Note: the PDK is modified. The flow below ran on IHP SG13G2 with a modified .lib file, in which the cells' delays, pin capacitances and power were randomly rescaled. The results are therefore not those of the original IHP SG13G2. The other PDK files (.lef, .gds, wire RC) are unchanged.

### config.mk
export PLATFORM = ihp-sg13g2
export DESIGN_NAME = life_gen_sequencer
export DESIGN_NICKNAME = d
export VERILOG_FILES = /design/src/rtl/life_pkg.sv /design/src/rtl/life_frame_divider.sv /design/src/rtl/life_gen_sequencer.sv
export SDC_FILE = /design/constraint.sdc
export NUM_CORES = 1
export LEC_CHECK = 0
export ABC_CLOCK_PERIOD_IN_PS = 3700
export BUFFER_PORTS_ARGS = -buffer_cell sg13g2_buf_2
export CAP_MARGIN = 20
export CORE_AREA = 22 22 124 127
export DETAILED_ROUTE_END_ITERATION = 8
export DIE_AREA = 0 0 146 149
export LIB_FILES = /design/modified/sg13g2_stdcell_typ_1p20V_25C.lib
export PLACE_DENSITY = 0.7
export SKIP_CTS_REPAIR_TIMING = 1
export SLEW_MARGIN = 20
export SYNTH_ARGS = -nofsm -noshare
export SYNTH_HDL_FRONTEND = slang
export SYNTH_SLANG_ARGS = --single-unit
export TNS_END_PERCENT = 20
### constraint.sdc
create_clock -name HDMI_CLK -period 3.7 [get_ports HDMI_CLK]
set_input_delay 0.74 -clock HDMI_CLK [delete_from_list [all_inputs] [get_ports HDMI_CLK]]
set_output_delay 0.74 -clock HDMI_CLK [all_outputs]
set_load 0.01 [all_outputs]
### src/rtl/life_pkg.sv
// Shared types and 1080p raster constants for the Game of Life video datapath.
package life_pkg;

  localparam int unsigned H_TOTAL      = 32'd2200;
  localparam int unsigned V_TOTAL      = 32'd1125;
  localparam int unsigned FRAME_PIXELS = H_TOTAL * V_TOTAL;

  typedef enum logic [1:0] {
    ST_WAIT_SYNC = 2'd0,
    ST_LOAD      = 2'd1,
    ST_FRAME     = 2'd2
  } seq_state_e;

  typedef enum logic [1:0] {
    MODE_COPY   = 2'd0,
    MODE_EVOLVE = 2'd1,
    MODE_SEED   = 2'd2
  } frame_mode_e;

endpackage

### src/rtl/life_frame_divider.sv
// Frames-per-generation divider and step/seed pending flags; offers the mode
// the next frame should run in.
module life_frame_divider
  import life_pkg::*;
#(
  parameter int unsigned RATE_W = 4
) (
  input  logic              i_clk,
  input  logic              i_rst_n,
  input  logic              i_frame_tick,
  input  logic              i_clear,
  input  logic              i_run_en,
  input  logic              i_step_req,
  input  logic              i_seed_req,
  input  logic [RATE_W-1:0] i_rate,
  output frame_mode_e       o_next_mode
);

  logic [RATE_W-1:0] r_div;
  logic              r_step_pend;
  logic              r_seed_pend;
  logic              w_step;
  logic              w_seed;

  // A request arriving on the frame-start cycle already counts for that frame.
  assign w_step = r_step_pend | i_step_req;
  assign w_seed = r_seed_pend | i_seed_req;

  // Mode priority: seed, free-running divider, then single step.
  always_comb begin
    o_next_mode = MODE_COPY;
    if (w_seed) begin
      o_next_mode = MODE_SEED;
    end else if (i_run_en && (r_div == i_rate)) begin
      o_next_mode = MODE_EVOLVE;
    end else if (i_run_en) begin
      o_next_mode = MODE_COPY;
    end else if (w_step) begin
      o_next_mode = MODE_EVOLVE;
    end else begin
      o_next_mode = MODE_COPY;
    end
  end

  // Divider and flags; a seed frame leaves the divider where it was.
  always_ff @(posedge i_clk) begin
    if (!i_rst_n || i_clear) begin
      r_div       <= {RATE_W{1'b0}};
      r_step_pend <= 1'b0;
      r_seed_pend <= 1'b0;
    end else begin
      r_seed_pend <= w_seed & ~i_frame_tick;
      // While running, any pending step is dropped at the frame start.
      r_step_pend <= w_step & ~(i_frame_tick & (i_run_en | ~w_seed));
      if (!i_run_en) begin
        r_div <= {RATE_W{1'b0}};
      end else if (i_frame_tick && !w_seed) begin
        r_div <= (r_div == i_rate) ? {RATE_W{1'b0}} : r_div + RATE_W'(1);
      end else begin
        r_div <= r_div;
      end
    end
  end

endmodule

### src/rtl/life_gen_sequencer.sv
// Per-frame scheduler for the Life shift-register datapath: one registered clock
// enable plus frame-aligned mode selects, the upload window and the generation count.
module life_gen_sequencer
  import life_pkg::*;
#(
  parameter int unsigned FRAME_PIXELS = life_pkg::FRAME_PIXELS,
  parameter int unsigned CNT_W        = 22,
  parameter int unsigned RATE_W       = 4,
  parameter int unsigned GEN_W        = 16
) (
  input  logic              HDMI_CLK,
  input  logic              RESET_N,
  input  logic              frame_start_pre,
  input  logic              load_active,
  input  logic              load_wr,
  input  logic              run_en,
  input  logic              step_req,
  input  logic              seed_req,
  input  logic [RATE_W-1:0] rate,
  output logic              shift_en,
  output logic              evolve,
  output logic              seed_sel,
  output logic              load_mode,
  output logic              load_err,
  output logic [GEN_W-1:0]  gen_count
);

  localparam logic [CNT_W-1:0] FRAME_CNT = CNT_W'(FRAME_PIXELS);

  seq_state_e       r_state;
  seq_state_e       w_state_nxt;
  logic             r_load_q;
  logic [CNT_W-1:0] r_byte_cnt;
  logic             r_shift_en;
  logic             r_evolve;
  logic             r_seed_sel;
  logic             r_load_mode;
  logic             r_load_err;
  logic [GEN_W-1:0] r_gen_count;
  logic             w_load_rise;
  logic             w_load_exit;
  logic             w_frame_tick;
  frame_mode_e      w_next_mode;

  assign w_load_rise = load_active & ~r_load_q;

  life_frame_divider #(.RATE_W(RATE_W)) u_divider (
    .i_clk        (HDMI_CLK),
    .i_rst_n      (RESET_N),
    .i_frame_tick (w_frame_tick),
    .i_clear      (w_load_exit),
    .i_run_en     (run_en),
    .i_step_req   (step_req),
    .i_seed_req   (seed_req),
    .i_rate       (rate),
    .o_next_mode  (w_next_mode)
  );

  // Next state: an upload edge beats a coincident frame start.
  always_comb begin
    w_state_nxt  = r_state;
    w_load_exit  = 1'b0;
    w_frame_tick = 1'b0;
    case (r_state)
      ST_LOAD: begin
        if (!load_active) begin
          w_state_nxt = ST_WAIT_SYNC;
          w_load_exit = 1'b1;
        end else begin
          w_state_nxt = ST_LOAD;
        end
      end
      ST_WAIT_SYNC, ST_FRAME: begin
        if (w_load_rise) begin
          w_state_nxt = ST_LOAD;
        end else if (frame_start_pre) begin
          w_state_nxt  = ST_FRAME;
          w_frame_tick = 1'b1;
        end else begin
          w_state_nxt = r_state;
        end
      end
      default: w_state_nxt = ST_WAIT_SYNC;
    endcase
  end

  // State register and upload-level history for edge detection.
  always_ff @(posedge HDMI_CLK) begin
    if (!RESET_N) begin
      r_state  <= ST_WAIT_SYNC;
      r_load_q <= 1'b0;
    end else begin
      r_state  <= w_state_nxt;
      r_load_q <= load_active;
    end
  end

  // Registered outputs, upload byte counter and generation counter.
  always_ff @(posedge HDMI_CLK) begin
    if (!RESET_N) begin
      r_shift_en  <= 1'b0;
      r_evolve    <= 1'b0;
      r_seed_sel  <= 1'b0;
      r_load_mode <= 1'b0;
      r_load_err  <= 1'b0;
      r_gen_count <= {GEN_W{1'b0}};
      r_byte_cnt  <= {CNT_W{1'b0}};
    end else if (w_load_exit) begin
      r_shift_en  <= 1'b0;
      r_load_mode <= 1'b0;
      r_load_err  <= (r_byte_cnt != FRAME_CNT);
      r_gen_count <= {GEN_W{1'b0}};
    end else if (r_state == ST_LOAD) begin
      r_shift_en <= load_wr;
      if (load_wr && (r_byte_cnt < FRAME_CNT)) begin
        r_byte_cnt <= r_byte_cnt + CNT_W'(1);
      end else begin
        r_byte_cnt <= r_byte_cnt;
      end
    end else if (w_load_rise) begin
      r_load_mode <= 1'b1;
      r_shift_en  <= 1'b0;
      r_evolve    <= 1'b0;
      r_seed_sel  <= 1'b0;
      r_byte_cnt  <= {CNT_W{1'b0}};
    end else if (w_frame_tick) begin
      r_shift_en <= 1'b1;
      r_evolve   <= (w_next_mode == MODE_EVOLVE);
      r_seed_sel <= (w_next_mode == MODE_SEED);
      if (w_next_mode == MODE_EVOLVE) begin
        r_gen_count <= r_gen_count + GEN_W'(1);
      end else begin
        r_gen_count <= r_gen_count;
      end
    end else begin
      r_shift_en <= r_shift_en;
    end
  end

  assign shift_en  = r_shift_en;
  assign evolve    = r_evolve;
  assign seed_sel  = r_seed_sel;
  assign load_mode = r_load_mode;
  assign load_err  = r_load_err;
  assign gen_count = r_gen_count;

endmodule

### ihp-sg13g2_excerpts/config.mk
# From ihp-sg13g2/config.mk (excerpt)
# A value set with ?= is a default, which the design's own settings replace.
export DONT_USE_CELLS += \
sg13g2_lgcp_1 \
sg13g2_sighold \
sg13g2_slgcp_1 \
sg13g2_dfrbp_2
export IO_PLACER_V ?= Metal2
export IO_PLACER_H ?= Metal3
export CORE_MARGIN ?= 17.5
export PLACE_DENSITY ?= 0.65
export MIN_ROUTING_LAYER    ?= Metal2
export MAX_ROUTING_LAYER    ?= Metal5
### ihp-sg13g2_excerpts/tech.lef
# From ihp-sg13g2/lef/sg13g2_tech.lef (excerpt)
LAYER Metal2
  TYPE ROUTING ;
  DIRECTION VERTICAL ;
  PITCH 0.48 ;
  WIDTH 0.20 ;
END Metal2
LAYER Metal3
  TYPE ROUTING ;
  DIRECTION HORIZONTAL ;
  PITCH 0.42 ;
  WIDTH 0.20 ;
END Metal3
LAYER Metal4
  TYPE ROUTING ;
  DIRECTION VERTICAL ;
  PITCH 0.48 ;
  WIDTH 0.20 ;
END Metal4
LAYER Metal5
  TYPE ROUTING ;
  DIRECTION HORIZONTAL ;
  PITCH 0.42 ;
  WIDTH 0.20 ;
END Metal5
# From ihp-sg13g2/lef/sg13g2_stdcell.lef (excerpt)
SITE CoreSite
  CLASS CORE ;
  SIZE 0.48 BY 3.78 ;
END CoreSite
### ihp-sg13g2_excerpts/setRC.tcl
# From ihp-sg13g2/setRC.tcl (excerpt)
# Resistance in kohm and capacitance in pF, per um of wire. Final timing uses extracted values instead.
set_layer_rc -layer Metal2 -resistance 2.53519E-03 -capacitance 1.69121E-04
set_layer_rc -layer Metal3 -resistance 1.54329E-03 -capacitance 1.82832E-04
set_layer_rc -layer Metal4 -resistance 6.31424E-04 -capacitance 1.66454E-04
set_layer_rc -layer Metal5 -resistance 6.84051E-04 -capacitance 8.57431E-05
set_wire_rc -signal -resistance 2.07259E-03 -capacitance 1.73072E-04
set_wire_rc -clock -resistance 2.48603E-03 -capacitance 1.44812E-04
### ihp-sg13g2_excerpts/modified/cells.lib
/* modified .lib (not the original values) */
/* Excerpt of the modified library that the flow read. Cells: for some kinds of gate, the type with
   the most instances after synthesis of run 1. Some cells of the worst setup path after layout of
   run 1 are included. Some of that path's arcs have their delay table, with only the index points
   near the path's slews and loads. The other tables are samples, cut to their first index points.
   Other cells, attributes and tables are omitted. */
/* /design/modified/sg13g2_stdcell_typ_1p20V_25C.lib (modified) */
library (sg13g2_stdcell_typ_1p20V_25C) {
  delay_model : table_lookup;
  capacitive_load_unit (1,pf);
  leakage_power_unit : "1pW";
  time_unit : "1ns";
  voltage_unit : "1V";
  nom_voltage : 1.2;
  power_lut_template (POWER_7x7ds1) {
    variable_1 : input_transition_time;
    variable_2 : total_output_net_capacitance;
  }
  lu_table_template (TIMING_DELAY_7x7ds1) {
    variable_1 : input_net_transition;
    variable_2 : total_output_net_capacitance;
  }
  power_lut_template (passive_POWER_7x1ds1) {
    variable_1 : input_transition_time;
  }
  cell (sg13g2_a21oi_1) {
    area : 9.072;
    cell_leakage_power : 74.41;
    pin (Y) {
      direction : "output";
      function : "!((A1*A2)+B1)";
      timing () {
        related_pin : "A2";
        timing_sense : negative_unate;
        timing_type : combinational;
        cell_rise (TIMING_DELAY_7x7ds1) {
          index_1 ("0.0186, 0.0966");
          index_2 ("0.001, 0.0234, 0.039");
          values ( \
            "0.0747259, 0.253573, 0.376445", \
            "0.113049, 0.298706, 0.42177" \
          );
        }
      }
    }
    pin (A1) {
      direction : "input";
      capacitance : 0.00210974;
    }
    pin (A2) {
      direction : "input";
      capacitance : 0.00213464;
    }
    pin (B1) {
      direction : "input";
      capacitance : 0.0020148;
    }
  }
  cell (sg13g2_and3_1) {
    area : 12.7008;
    cell_leakage_power : 142.262;
    pin (X) {
      direction : "output";
      function : "(A*B*C)";
      timing () {
        related_pin : "A";
        timing_sense : positive_unate;
        timing_type : combinational;
        cell_rise (TIMING_DELAY_7x7ds1) {
          index_1 ("0.0186, 0.0966, 0.174");
          index_2 ("0.001, 0.0234, 0.039");
          values ( \
            "0.0925974, 0.170473, 0.215755", \
            "0.125351, 0.203753, 0.249331", \
            "0.149194, 0.229177, 0.274778" \
          );
        }
      }
    }
    pin (A) {
      direction : "input";
      capacitance : 0.00248501;
    }
    pin (B) {
      direction : "input";
      capacitance : 0.00246412;
    }
    pin (C) {
      direction : "input";
      capacitance : 0.00247203;
    }
  }
  cell (sg13g2_buf_1) {
    area : 7.2576;
    cell_leakage_power : 102.595;
    pin (X) {
      direction : "output";
      function : "A";
      timing () {
        related_pin : "A";
        timing_sense : positive_unate;
        timing_type : combinational;
        cell_fall (TIMING_DELAY_7x7ds1) {
          index_1 ("0.0186, 0.0966, 0.174, 0.3294");
          index_2 ("0.0234, 0.039");
          values ( \
            "0.162915, 0.215589", \
            "0.214625, 0.267398", \
            "0.246831, 0.299768", \
            "0.293829, 0.346624" \
          );
        }
      }
    }
    pin (A) {
      direction : "input";
      capacitance : 0.00194652;
    }
  }
  cell (sg13g2_dfrbpq_1) {
    area : 48.9888;
    cell_leakage_power : 673.881;
    pin (Q) {
      direction : "output";
      function : "IQ";
      timing () {
        related_pin : "CLK";
        timing_sense : non_unate;
        timing_type : rising_edge;
        cell_fall (TIMING_DELAY_7x7ds1) {
          index_1 ("0.0186, 0.0966");
          index_2 ("0.001, 0.0234, 0.039");
          values ( \
            "0.240685, 0.326224, 0.38022", \
            "0.299355, 0.385091, 0.439301" \
          );
        }
      }
    }
    pin (CLK) {
      direction : "input";
      capacitance : 0.00202187;
      internal_power () {
        rise_power (passive_POWER_7x1ds1) {
          index_1 ("0.0186, 0.0966, 0.174");
          values ( \
            "0.0102735, 0.00991427, 0.00993882" \
          );
        }
      }
    }
    pin (D) {
      direction : "input";
      capacitance : 0.00103632;
    }
    pin (RESET_B) {
      direction : "input";
      capacitance : 0.00371326;
    }
    ff (IQ,IQN) {
      clear : "RESET_B'";
      clocked_on : "CLK";
      next_state : "D";
    }
  }
  cell (sg13g2_inv_1) {
    area : 5.4432;
    cell_leakage_power : 80.6441;
    pin (Y) {
      direction : "output";
      function : "!(A)";
      timing () {
        related_pin : "A";
        timing_sense : negative_unate;
        timing_type : combinational;
        cell_rise (TIMING_DELAY_7x7ds1) {
          index_1 ("0.0186, 0.0966, 0.174");
          index_2 ("0.001, 0.0234");
          values ( \
            "0.0248833, 0.102725", \
            "0.0481984, 0.154129", \
            "0.0598458, 0.194846" \
          );
        }
      }
    }
    pin (A) {
      direction : "input";
      capacitance : 0.00223661;
    }
  }
  cell (sg13g2_mux2_1) {
    area : 18.144;
    cell_leakage_power : 295.607;
    pin (X) {
      direction : "output";
      function : "(!S*A0)+(S*A1)";
      timing () {
        related_pin : "A0";
        timing_sense : positive_unate;
        timing_type : combinational;
        cell_rise (TIMING_DELAY_7x7ds1) {
          index_1 ("0.0186, 0.0966");
          index_2 ("0.001, 0.0234");
          values ( \
            "0.0692086, 0.131073", \
            "0.100319, 0.162475" \
          );
        }
      }
    }
    pin (A0) {
      direction : "input";
      capacitance : 0.00261372;
    }
    pin (A1) {
      direction : "input";
      capacitance : 0.00271153;
    }
    pin (S) {
      direction : "input";
      capacitance : 0.00474729;
    }
  }
  cell (sg13g2_nand2_1) {
    area : 7.2576;
    cell_leakage_power : 57.6844;
    pin (Y) {
      direction : "output";
      function : "!(A*B)";
    }
    pin (A) {
      direction : "input";
      capacitance : 0.00207787;
    }
    pin (B) {
      direction : "input";
      capacitance : 0.00214425;
    }
  }
  cell (sg13g2_nand4_1) {
    area : 10.8864;
    pin (Y) {
      direction : "output";
      function : "!(A*B*C*D)";
      timing () {
        related_pin : "C";
        timing_sense : negative_unate;
        timing_type : combinational;
        cell_fall (TIMING_DELAY_7x7ds1) {
          index_1 ("0.0186, 0.0966, 0.174");
          index_2 ("0.001, 0.0234, 0.039");
          values ( \
            "0.0752302, 0.244258, 0.36064", \
            "0.099598, 0.272747, 0.389525", \
            "0.116625, 0.297511, 0.414949" \
          );
        }
      }
    }
    pin (A) {
      direction : "input";
      capacitance : 0.00206714;
    }
    pin (B) {
      direction : "input";
      capacitance : 0.00216744;
    }
    pin (C) {
      direction : "input";
      capacitance : 0.00218093;
    }
    pin (D) {
      direction : "input";
      capacitance : 0.00215952;
    }
  }
  cell (sg13g2_nor2_1) {
    area : 7.2576;
    cell_leakage_power : 87.8989;
    pin (Y) {
      direction : "output";
      function : "!(A+B)";
      timing () {
        related_pin : "A";
        timing_sense : negative_unate;
        timing_type : combinational;
        cell_rise (TIMING_DELAY_7x7ds1) {
          index_1 ("0.0186, 0.0966");
          index_2 ("0.001, 0.0234, 0.039");
          values ( \
            "0.0461427, 0.190209, 0.288966", \
            "0.0721717, 0.224444, 0.323533" \
          );
        }
      }
      internal_power () {
        related_pin : "B";
        rise_power (POWER_7x7ds1) {
          index_1 ("0.0186, 0.0966");
          index_2 ("0.001, 0.0234, 0.039");
          values ( \
            "0.00294143, 0.0034916, 0.0034949", \
            "0.00283158, 0.00315806, 0.00320483" \
          );
        }
      }
    }
    pin (A) {
      direction : "input";
      capacitance : 0.00264539;
    }
    pin (B) {
      direction : "input";
      capacitance : 0.00253958;
    }
  }
  cell (sg13g2_o21ai_1) {
    area : 9.072;
    cell_leakage_power : 101.312;
    pin (Y) {
      direction : "output";
      function : "!((A1+A2)*B1)";
      timing () {
        related_pin : "A1";
        timing_sense : negative_unate;
        timing_type : combinational;
        cell_rise (TIMING_DELAY_7x7ds1) {
          index_1 ("0.0186, 0.0966, 0.174");
          index_2 ("0.001, 0.0234");
          values ( \
            "0.0554784, 0.18561", \
            "0.0791391, 0.212507", \
            "0.0945237, 0.235525" \
          );
        }
      }
    }
    pin (A1) {
      direction : "input";
      capacitance : 0.0023938;
    }
    pin (A2) {
      direction : "input";
      capacitance : 0.00237183;
    }
    pin (B1) {
      direction : "input";
      capacitance : 0.00227884;
    }
  }
  cell (sg13g2_or3_1) {
    area : 12.7008;
    cell_leakage_power : 112.169;
    pin (X) {
      direction : "output";
      function : "(A+B+C)";
    }
    pin (A) {
      direction : "input";
      capacitance : 0.00191973;
    }
    pin (B) {
      direction : "input";
      capacitance : 0.00187045;
    }
    pin (C) {
      direction : "input";
      capacitance : 0.00177828;
    }
  }
  cell (sg13g2_or4_1) {
    area : 14.5152;
    pin (X) {
      direction : "output";
      function : "(A+B+C+D)";
      timing () {
        related_pin : "A";
        timing_sense : positive_unate;
        timing_type : combinational;
        cell_fall (TIMING_DELAY_7x7ds1) {
          index_1 ("0.0186, 0.0966, 0.174");
          index_2 ("0.001, 0.0234");
          values ( \
            "0.257128, 0.377143", \
            "0.293264, 0.413249", \
            "0.319331, 0.44018" \
          );
        }
      }
    }
    pin (A) {
      direction : "input";
      capacitance : 0.00191501;
    }
    pin (B) {
      direction : "input";
      capacitance : 0.00184789;
    }
    pin (C) {
      direction : "input";
      capacitance : 0.00182365;
    }
    pin (D) {
      direction : "input";
      capacitance : 0.00176289;
    }
  }
  cell (sg13g2_tiehi) {
    area : 7.2576;
    cell_leakage_power : 62.1307;
    pin (L_HI) {
      direction : "output";
      function : "1";
    }
  }
  cell (sg13g2_xnor2_1) {
    area : 14.5152;
    cell_leakage_power : 251.249;
    pin (Y) {
      direction : "output";
      function : "!(A^B)";
      timing () {
        related_pin : "A";
        timing_sense : non_unate;
        timing_type : combinational;
        cell_rise (TIMING_DELAY_7x7ds1) {
          index_1 ("0.0186, 0.0966, 0.174");
          index_2 ("0.001, 0.0234");
          values ( \
            "0.0734347, 0.25166", \
            "0.110616, 0.295087", \
            "0.133714, 0.332595" \
          );
        }
      }
      internal_power () {
        related_pin : "B";
        rise_power (POWER_7x7ds1) {
          index_1 ("0.0186, 0.0966");
          index_2 ("0.001, 0.0234");
          values ( \
            "0.00787511, 0.00784238", \
            "0.0075413, 0.00769737" \
          );
        }
      }
    }
    pin (A) {
      direction : "input";
      capacitance : 0.0047223;
    }
    pin (B) {
      direction : "input";
      capacitance : 0.00427418;
    }
  }
}
The following results are with the modified .lib, not the original.
; ---- The excerpt's cells in the synthesized netlist of run 1
[synth_cells_by_type]
columns = cell_type, count, area_um2
row1 = dfrbpq_1, 52, 2547.4
row2 = nor2_1, 44, 319.3
row3 = o21ai_1, 21, 190.5
row4 = xnor2_1, 20, 290.3
row5 = a21oi_1, 20, 181.4
row6 = nand2_1, 19, 137.9
row7 = or3_1, 13, 165.1
row8 = nand4_1, 10, 108.9
row9 = inv_1, 10, 54.4
row10 = buf_1, 6, 43.5
row11 = and3_1, 4, 50.8
row12 = or4_1, 2, 29.0
row13 = mux2_1, 1, 18.1
row14 = tiehi, 1, 7.3
row15 = types not in the excerpt (17), 81, 894.4
row16 = total, 304, 5038.5

; ---- Slew, load and delay along the final worst setup path of run 1
; Extracted parasitics: loads include the wires, and delays are computed at the effective capacitance, not at the whole load.
[layout_launch]
path_kind = flip-flop to flip-flop
launch_clk_at_ns = 0.3662
[layout_path_arcs]
columns = cell_type, arc, edge_in_out, wire_delay_in_ns, input_slew_ns, fanout, load_cap_pF, arc_delay_ns, t_out_ns
row1 = dfrbpq_1, CLK -> Q, rise -> fall, 0.0000, 0.0724, 4, 0.0186, 0.3481, 0.7143
row2 = nand2b_1, A_N -> Y, fall -> fall, 0.0004, 0.1011, 4, 0.0122, 0.1369, 0.8515
row3 = buf_1, A -> X, fall -> fall, 0.0001, 0.0891, 7, 0.0284, 0.2263, 1.0779
row4 = nand2_1, B -> Y, fall -> rise, 0.0003, 0.1421, 1, 0.0030, 0.0653, 1.1434
row5 = nand4_1, C -> Y, rise -> fall, 0.0000, 0.0465, 5, 0.0171, 0.2066, 1.3501
row6 = buf_1, A -> X, fall -> fall, 0.0002, 0.2081, 8, 0.0311, 0.2832, 1.6334
row7 = or4_1, A -> X, fall -> fall, 0.0003, 0.1563, 5, 0.0175, 0.4019, 2.0356
row8 = or3_1, C -> X, fall -> fall, 0.0001, 0.1250, 1, 0.0032, 0.2171, 2.2529
row9 = a21oi_1, A2 -> Y, fall -> rise, 0.0000, 0.0494, 1, 0.0018, 0.0966, 2.3495
[layout_capture]
t_arrival_ns = 2.3495
required_ns = 3.8547
setup_slack_ns = 1.5052

The following results are with the modified .lib, not the original.
==> flow_metrics.tcl, run 1 <==
set metrics [dict create \
    worst_setup_path_start_kind "flip-flop" \
    insertion_delay_ps 370 \
    dieWidth_um 146 \
    dp_cells 386 \
    place_area_mm2 0.005645 \
    wl_metal3_um 3595 \
    endpoint_kind "flip-flop" \
    power.density_mw_per_mm2 160.5 \
    grt_max_degree 9 \
    wl_metal4_um 136 \
    ff2ff_setup_slack_ps 1510 \
    worstRegToRegCells 8 \
    wl_metal2_um 4611 \
    track_usage 0.05429 \
    r2r_start "r_state[1]" \
    syn_area_mm2 0.005039 \
    grt_antenna_before_repair 0 \
    synthDistinctLibCells 31 \
    fin_ws_ps 1505 \
    finalCritPeriodShare 0.5932 \
    num_rows 27 \
    power_leakage_nw 322.0 \
    clkTransAtPathRegs_ps 70 \
    fin_tns_setup_ps 0 \
    hold_path.class "flip-flop to flip-flop" \
    diodes 0 \
    cts_tree "built" \
    grt_remaining_overflow 0 \
    ios 33 \
    critPathSlowestCell "or4_1" \
    drive_gt1_frac 0.1103 \
    avgViaCountPerCell 5.652 \
    htreeDepth 3 \
    wl_per_cell_um 20.92 \
    clock_sinks 52 \
    nFillCells 603 \
    cp_max_fo 8 \
    total_power_mw 0.9304 \
    synthCells 304 \
    core-area_mm2 0.01039 \
    clockBufferDepth 2 \
    crit_top_cell "buf_1" \
    critical_path.max_stage_delay_ps 400 \
    ys_seq_elements 52 \
    maxCapViolCount 0 \
    first_pass_iters 4 \
    max_freq_ghz 0.4556 \
    antenna_left 0 \
    reg2reg_to "r_byte_cnt[15]" \
    final_cells 399 \
    min-delay-start "u_divider.r_step_pend" \
    min_delay_path_depth 2 \
    status "finished, final reports clean" \
    worstSetupPathType "flip-flop to flip-flop" \
    hold_end "u_divider.r_step_pend" \
    fin_nets 409 \
    fin_area_mm2 0.005797 \
    syn_area_per_cell_um2 16.57 \
    critical_path_arrival_ps 2350 \
    hold_ws_ps 446.0 \
    root_buffer "buf_4" \
    relSlewSlack 0.8692 \
    taps 0 \
    dpl.hpwl_um 6492 \
    place_congestion 0.4938 \
    tightest_slew_ps 327.9 \
    numCtsBuffers 9 \
    ys_seq_area_frac 0.5056 \
    skew_ps 11.42 \
    vias 2255 \
    critPathRequiredTime_ps 3850 \
    fin_crit_ps 2195 \
    final_util 0.5582 \
    drtIter0Drc 142 \
    slew_violations 0 \
    fp.dieH_um 149 \
    hold_viol_final 0 \
    path_cells "nand2b_1 -> buf_1 -> nand2_1 -> nand4_1 -> buf_1 -> or4_1 -> or3_1 -> a21oi_1" \
    rsz0062_at_grt "false" \
    area_growth_pct 15.05 \
    grt_pass1_vias 2286 \
    yosysWarnings 1 \
    grt_first_pass_wirelength_um 13450 \
    die_area_mm2 0.02175 \
    setup_viol 0 \
    start_util 0.4852 \
    vdd_drop_max_v 0.001320 \
    preCtsSetupSlack_ps 1211 \
    drc 0 \
    routed_wl_um 8349 \
    mostFrequentLayoutCells "52 x dfrbpq_1, 52 x tiehi, 44 x nor2_1, 32 x buf_2, 21 x o21ai_1" \
    portBuffers 32 \
    drv_fanout 0 \
]
-- state kept, by name, summed over array words and instances (netlist names) --
| name | cells |
|---|---|
| seed_sel | 1 |
| evolve | 1 |
| load_err | 1 |
| r_load_q | 1 |
| shift_en | 1 |
| r_state | 2 |
| r_byte_cnt | 22 |
| u_divider.r_div | 4 |
| load_mode | 1 |
| gen_count | 16 |
| u_divider.r_seed_pend | 1 |
| u_divider.r_step_pend | 1 |
-- Yosys cell counts, drive strengths merged --
| library cell | instances | area (um2) |
|---|---|---|
| a22oi | 3 | 32.55 |
| nand2b | 3 | 27.22 |
| mux2 | 1 | 18.14 |
| nand2 | 19 | 137.9 |
| nor3 | 5 | 45.36 |
| dfrbpq | 52 | 2547 |
| nand4 | 10 | 108.9 |
| a221oi | 1 | 14.52 |
| nand3 | 17 | 154.2 |
| o21ai | 21 | 190.5 |
| xnor2 | 20 | 290.3 |
| inv | 10 | 54.43 |
| and2 | 4 | 36.29 |
| nand3b | 5 | 63.50 |
| or3 | 13 | 165.1 |
| or2 | 5 | 45.36 |
| and3 | 4 | 50.80 |
| nor4 | 14 | 152.4 |
| or4 | 2 | 29.03 |
| nor2 | 44 | 319.3 |
| buf | 13 | 141.5 |
| nor2b | 3 | 27.22 |
| xor2 | 6 | 87.09 |
| tiehi | 1 | 7.258 |
| a21o | 3 | 38.10 |
| a21oi | 23 | 225.0 |
| and4 | 2 | 29.03 |
-- final cells by class --
cell class / count / area (um2) / area share
Clock buffer: 9 / 130.6 / 0.02254
Multi-Input combinational cell: 228 / 2288 / 0.3947
Sequential cell: 52 / 2547 / 0.4394
Clock inverter: 4 / 21.77 / 0.003756
Inverter: 10 / 54.43 / 0.009390
Timing Repair Buffer: 44 / 377.4 / 0.06510
Tie cell: 52 / 377.4 / 0.06510
-- how the worst max path moves through the flow --
| stage | start | end | depth (start not counted) |
|---|---|---|---|
| final | r_state[1] | r_byte_cnt[15] | 8 |
| after floorplan | rate[0] | gen_count[13] | 8 |
| after global routing | r_state[0] | r_byte_cnt[13] | 9 |
| after CTS | r_state[1] | r_byte_cnt[16] | 8 |
| after global placement | rate[0] | gen_count[10] | 8 |
| after detailed placement | rate[0] | gen_count[10] | 8 |
-- worst max-delay path: cells and delay by family, from the launching register on --
family	cells	cell delay, ps
AO/OA/AOI/OAI	1	100
buffers and inverters	2	510
flip-flops	1	350
AND/OR/NAND/NOR	5	1040
-- cells by family after synthesis --
family / count (synthesis) / share of synthesized area
simple gates: 150 / 0.2762
flops: 52 / 0.5056
compound gates: 51 / 0.09937
xor+xnor: 26 / 0.07490
buf+inv: 23 / 0.03889
mux: 1 / 0.003601
other cells: 1 / 0.001440
-- layer usage --
metal / share of wire / vias to the layer above / global-route usage
Metal5: 0.00060 / - / 0
Metal4: 0.016 / 2 / 0
Metal3: 0.43 / 42 / 0.08268
Metal2: 0.55 / 973 / 0.1426
Metal1: - / 1238 / -
-- power by group --
group,internal [mW],switching (mW),total (mW)
Sequential,0.708,0.00296,0.711
Clock,0.0761,0.102,0.179
Combinational,0.0146,0.0260,0.0407
Total,0.799,0.131,0.930
Note: power is estimated with default switching activity, not from simulation.
==> inputs of run 2 (changes only) <==
- ABC_AREA: default -> 1
- ABC_CLOCK_PERIOD_IN_PS: 3700 -> 1760
- CORE_AREA: 22 22 124 127 -> 22 22 126 129
- DIE_AREA: 0 0 146 149 -> 0 0 148 151
- PLACE_DENSITY: 0.7 -> 0.73
- clock period: 3.7 -> 1.76 ns (I/O delays scaled with it)
The following results are with the modified .lib, not the original.
==> flow_metrics.tcl, run 2 <==
set metrics [dict create \
    status "finished, final reports clean" \
    dp_cells 481 \
    power_leakage_nw 337.7 \
    skew_ps 5.533 \
    ys_seq_area_frac 0.4830 \
    syn_area_mm2 0.005274 \
    synth_top_area_frac 0.4830 \
    diodes 0 \
    seq_power_share 0.763 \
    wl_metal3_um 3521 \
    fin_tns_setup_ps 0 \
    grt_first_pass_wirelength_um 13640 \
    max_freq_ghz 0.6294 \
    clockBufferDepth 2 \
    p_comb_frac 0.046 \
    power.density_mw_per_mm2 320.4 \
    worstSetupPathType "flip-flop to flip-flop" \
    cts_tree "built" \
    place_congestion 0.4843 \
    synth_largest_area_cell "dfrbpq_1" \
    tightest_slew_ps 242.9 \
    place_area_mm2 0.005962 \
    synth_comb_area_leader "simple AND/OR/NAND/NOR gates" \
    dpl.hpwl_um 6656 \
    rsz0062_at_grt "false" \
    numCtsBuffers 9 \
    total_power_mw 1.961 \
    clock_sinks 52 \
    ios 33 \
    start_util 0.4807 \
    routed_wl_um 8276 \
    nFillCells 669 \
    seqCellArea_mm2 0.002547 \
    slew_violations 0 \
    grt_max_degree 9 \
    mostFrequentLayoutCells "96 x inv_1, 75 x nand2_1, 52 x dfrbpq_1, 52 x tiehi" \
    multi_input_area_mm2 0.002143 \
    maxCapViolCount 0 \
    fp.dieH_um 151 \
    htreeDepth 3 \
    p_clk_frac 0.191 \
    switching_share 0.1420 \
    portBuffers 32 \
    synthCells 390 \
    synth.most_common_cell "inv_1" \
    vias 2481 \
    synthDistinctLibCells 29 \
    wl_per_cell_um 16.75 \
    fin_nets 504 \
    relSlewSlack 0.9031 \
    track_usage 0.05330 \
    drc 0 \
    synthSimpleGateAreaFrac 0.2890 \
    hold_viol_final 0 \
    drtIter0Drc 165 \
    taps 0 \
    vdd_drop_max_v 0.002256 \
    antenna_left 0 \
    ys_seq_elements 52 \
    yosysWarnings 1 \
    critPathRequiredTime_ps 1940 \
    avgViaCountPerCell 5.022 \
    synthFlopType "dfrbpq_1" \
    cp_max_fo 6 \
    synth-compound-area-share 0.08084 \
    wl_metal2_um 4580 \
    dieWidth_um 148 \
    drive_gt1_frac 0.1053 \
    synthTopCellsByArea "dfrbpq_1 48%, nand2_1 10%, inv_1 9.5%, o21ai_1 5.7%, nand3_1 5.5%" \
    largest_reg_flops 22 \
    endpoint_kind "flip-flop" \
    synth_common_cells "92 x inv_1, 75 x nand2_1, 52 x dfrbpq_1" \
    syn_area_per_cell_um2 13.52 \
    area_growth_pct 16.06 \
    intPower_mw 1.682 \
    fin_crit_ps 1589 \
    root_buffer "buf_4" \
    worst_setup_path_start_kind "flip-flop" \
    p_sw_mw 0.2785 \
    final_cells 494 \
    insertion_delay_ps 360 \
    final_util 0.5579 \
    core-area_mm2 0.01097 \
    synthMuxAreaShare 0.01032 \
    setup_viol 0 \
    grt_antenna_before_repair 0 \
    grt_pass1_vias 2409 \
    wl_metal4_um 175 \
    die_area_mm2 0.02235 \
    grt_remaining_overflow 0 \
    synth_xor_area_frac 0.02477 \
    num_rows 28 \
    fin_area_mm2 0.006122 \
    critical_path_arrival_ps 1770 \
    first_pass_iters 4 \
    hold_path.class "input port to flip-flop" \
    regMostFlops "r_byte_cnt" \
    finalCritPeriodShare 0.9028 \
    drv_fanout 0 \
    clkTransAtPathRegs_ps 70 \
    final_common_cell "inv_1" \
]
[run 2: cell types whose count changed after synthesis, sizes merged, moves of 11 or more]
cell / before / now
nor4: 14 / 1
nand2: 19 / 77
xnor2: 20 / 7
nor2: 44 / 24
nand3: 17 / 32
a21oi: 23 / 11
o21ai: 21 / 33
or3: 13 / 0
inv: 10 / 93
nand2b: 3 / 14
[run 2: cell type report]
type	instances	area share
Sequential cell	52	0.4161
Multi-Input combinational cell	238	0.3500
Inverter	93	0.08299
Timing Repair Buffer	46	0.06432
Tie cell	52	0.06165
Clock buffer	9	0.02134
Clock inverter	4	0.003557
[run 2: critical path: stages, from the launching register on]
cell	delay, ps
dfrbpq_1	340
xnor2_1	160
nand4_1	160
nand2_1	60
nand3_1	130
buf_1	240
nor2_2	120
nand2_1	70
nand2_1	30
nand3_1	60
inv_1	50
[run 2: cell families after synthesis]
kind of cell	count (synthesis)
and+or+nand+nor	180
xor gates and xnor gates	9
DFF	52
buffers and inverters	99
muxes	3
other	1
AOI/OAI and AO/OA	46
[run 2: final timing paths]
path / startpoint / end / slack, ps / cells past startpoint
max: u_divider.r_div[1] / gen_count[2] / 170 / 10
min: load_active / r_load_q / 230 / 3
max reg2reg: u_divider.r_div[1] / gen_count[2] / 170 / 10
min reg2reg: r_state[0] / r_state[1] / 430 / 1
[run 2: stage by stage]
stage / setup WS (ps) / hold WS [ps]
5_1_grt: 11.17 / 223.2
3_5_place_dp: 88.61 / 406.3
6_report: 171.1 / 225.1
4_1_cts: 141.0 / 202.4
3_3_place_gp: 130.8 / 404.8
2_1_floorplan: 427.1 / 380.6
[run 2: per-layer routing]
layer | GRT usage | part of all wire | up-vias
Metal1 | - | - | 1412
Metal2 | 0.1406 | 0.55 | 1022
Metal3 | 0.08083 | 0.43 | 47
Metal4 | 0 | 0.021 | 0
Metal5 | 0 | 0 | -
[run 2: power by group through the flow]
stage	Clock (mW)	Combinational, mW	Sequential [mW]
6_report	0.374	0.0908	1.50
5_1_grt	0.437	0.107	1.49
4_1_cts	0.396	0.0907	1.50
3_5_place_dp	0	0.0904	1.53
3_3_place_gp	0	0.0880	1.53
2_1_floorplan	0	0.0579	1.53
==> inputs of run 3 (changes only) <==
- GPL_TIMING_DRIVEN: default -> 0
The following results are with the modified .lib, not the original.
==> flow_metrics.tcl, run 3 (synthesis gave the netlist of run 2 again) <==
set metrics [dict create \
    tightest_slew_ps 213.8 \
    core-area_mm2 0.01097 \
    setup_viol 0 \
    largest_reg_flops 22 \
    status "finished, final reports clean" \
    grt_pass1_vias 2521 \
    taps 0 \
    ff2ff_setup_slack_ps 70 \
    fp.dieH_um 151 \
    p_sw_mw 0.2927 \
    relSlewSlack 0.9147 \
    clkTransAtPathRegs_ps 70 \
    ios 33 \
    vdd_drop_max_v 0.004408 \
    worstSetupPathType "flip-flop to flip-flop" \
    cp_max_fo 4 \
    insertion_delay_ps 370 \
    reg2reg_to "gen_count[2]" \
    hold_end "r_load_q" \
    place_congestion 0.4837 \
    power_leakage_nw 327.8 \
    critical_path.top_delay_family "simple AND/OR/NAND/NOR gates" \
    first_pass_iters 4 \
    portBuffers 32 \
    finalCritPeriodShare 0.9586 \
    track_usage 0.05746 \
    drv_fanout 0 \
    drc 0 \
    hold_ws_ps 232.2 \
    num_rows 28 \
    intPower_mw 1.696 \
    dp_cells 480 \
    critical_path.max_stage_delay_ps 320 \
    crit_start "u_divider.r_div[2]" \
    critPathSlowestCell "dfrbpq_2" \
    die_area_mm2 0.02235 \
    hold_viol_final 0 \
    avgViaCountPerCell 5.216 \
    slew_violations 0 \
    htreeDepth 3 \
    endpoint_kind "flip-flop" \
    max_freq_ghz 0.5927 \
    worst_setup_path_start_kind "flip-flop" \
    min-delay-start "load_active" \
    final_common_cell "inv_1" \
    fin_crit_ps 1687 \
    path_buf_inv 3 \
    wl_per_cell_um 18.35 \
    clockBufferDepth 2 \
    critical_path_arrival_ps 1880 \
    routed_wl_um 9247 \
    p_comb_frac 0.056 \
    grt_first_pass_wirelength_um 14660 \
    start_util 0.4807 \
    antenna_left 0 \
    dpl.hpwl_um 7228 \
    maxCapViolCount 0 \
    skew_ps 9.627 \
    min_delay_path_depth 3 \
    diodes 0 \
    numCtsBuffers 9 \
    drive_gt1_frac 0.1687 \
    cts_tree "built" \
    critPathRequiredTime_ps 1950 \
    r2r_start "u_divider.r_div[2]" \
    path_cells "xnor2_1 -> nand4_1 -> nand2_1 -> nand3_1 -> buf_8 -> buf_8 -> nor2_2 -> nand2_2 -> nand2_2 -> nand3_1 -> inv_1" \
    grt_remaining_overflow 0 \
    mostFrequentLayoutCells "92 x inv_1, 72 x nand2_1, 52 x tiehi, 41 x dfrbpq_1, 35 x buf_2" \
    grt_antenna_before_repair 0 \
    root_buffer "buf_4" \
    final_cells 504 \
    grt_max_degree 9 \
    vias 2629 \
    p_clk_frac 0.192 \
    total_power_mw 1.989 \
    power.density_mw_per_mm2 310.4 \
    clock_sinks 52 \
    switching_share 0.1471 \
    hold_path.class "input port to flip-flop" \
    regMostFlops "r_byte_cnt" \
    fin_nets 514 \
    drtIter0Drc 137 \
    worstRegToRegCells 11 \
    dieWidth_um 148 \
    area_growth_pct 21.53 \
    fin_tns_setup_ps 0 \
    rsz0062_at_grt "true" \
    seq_power_share 0.753 \
]
[run 3: cell count changes in the layout (fill, tap and decap cells not counted), moves of 3 or more]
| cell | change |
|---|---|
| inv_2 | +4 |
| dfrbpq_2 | +11 |
| nand2_1 | -3 |
| dfrbpq_1 | -11 |
| buf_8 | +6 |
| inv_1 | -4 |
| nand2_2 | +3 |
[run 3: worst register-to-register path, delay by kind of cell, from the launching register on]
family	cells	stage delay (ps)
simple gates	7	710
buf+inv	3	360
flops	1	320
xor+xnor	1	130
[run 3: cell type report]
type	instances	area, um2
sequential	52	2567
inverter	93	515.3
fill	639	4563
clock buffer	9	130.6
timing repair buffer	50	518.9
clock inverter	4	21.77
buffer	6	94.35
tie	52	377.4
multi-input combinational	238	2185
[run 3: worst max-delay path by stage]
| stage | slack [ps] | end | cells after the start |
|---|---|---|---|
| global route | -70 | gen_count[2] | 11 |
| global placement | 80 | r_byte_cnt[18] | 10 |
| floorplan | 430 | gen_count[2] | 10 |
| CTS | -350 | r_byte_cnt[18] | 10 |
| detailed placement | -490 | r_byte_cnt[18] | 12 |
| finish | 70 | gen_count[2] | 11 |
[run 3: per-layer routing]
layer | share of wire | up-vias | wire, um | global-route usage
Metal4 | 0.052 | 2 | 483 | 0
Metal5 | 0.0013 | - | 12 | 0
Metal1 | - | 1430 | - | -
Metal2 | 0.53 | 1109 | 4913 | 0.1560
Metal3 | 0.42 | 88 | 3838 | 0.08383
[run 3: power by group through the flow]
stage                     logic, mW  clock network [mW]  registers [mW]
after CTS                    0.0962               0.400            1.49
after global routing          0.127               0.438            1.49
after global placement       0.0890                   0            1.53
after detailed placement     0.0957                   0            1.53
after floorplan              0.0579                   0            1.53
final                         0.111               0.381            1.50
[run 3: stage by stage]
step / area [um2] / worst slack, ps / utilization
after global placement: 5935 / 80.86 / 0.5408
final: 6410 / 72.87 / 0.5842
after CTS: 6138 / -349.4 / 0.5594
after detailed placement: 5986 / -485.4 / 0.5455
after floorplan: 5645 / 427.1 / -
after global routing: 6410 / -74.92 / 0.5842
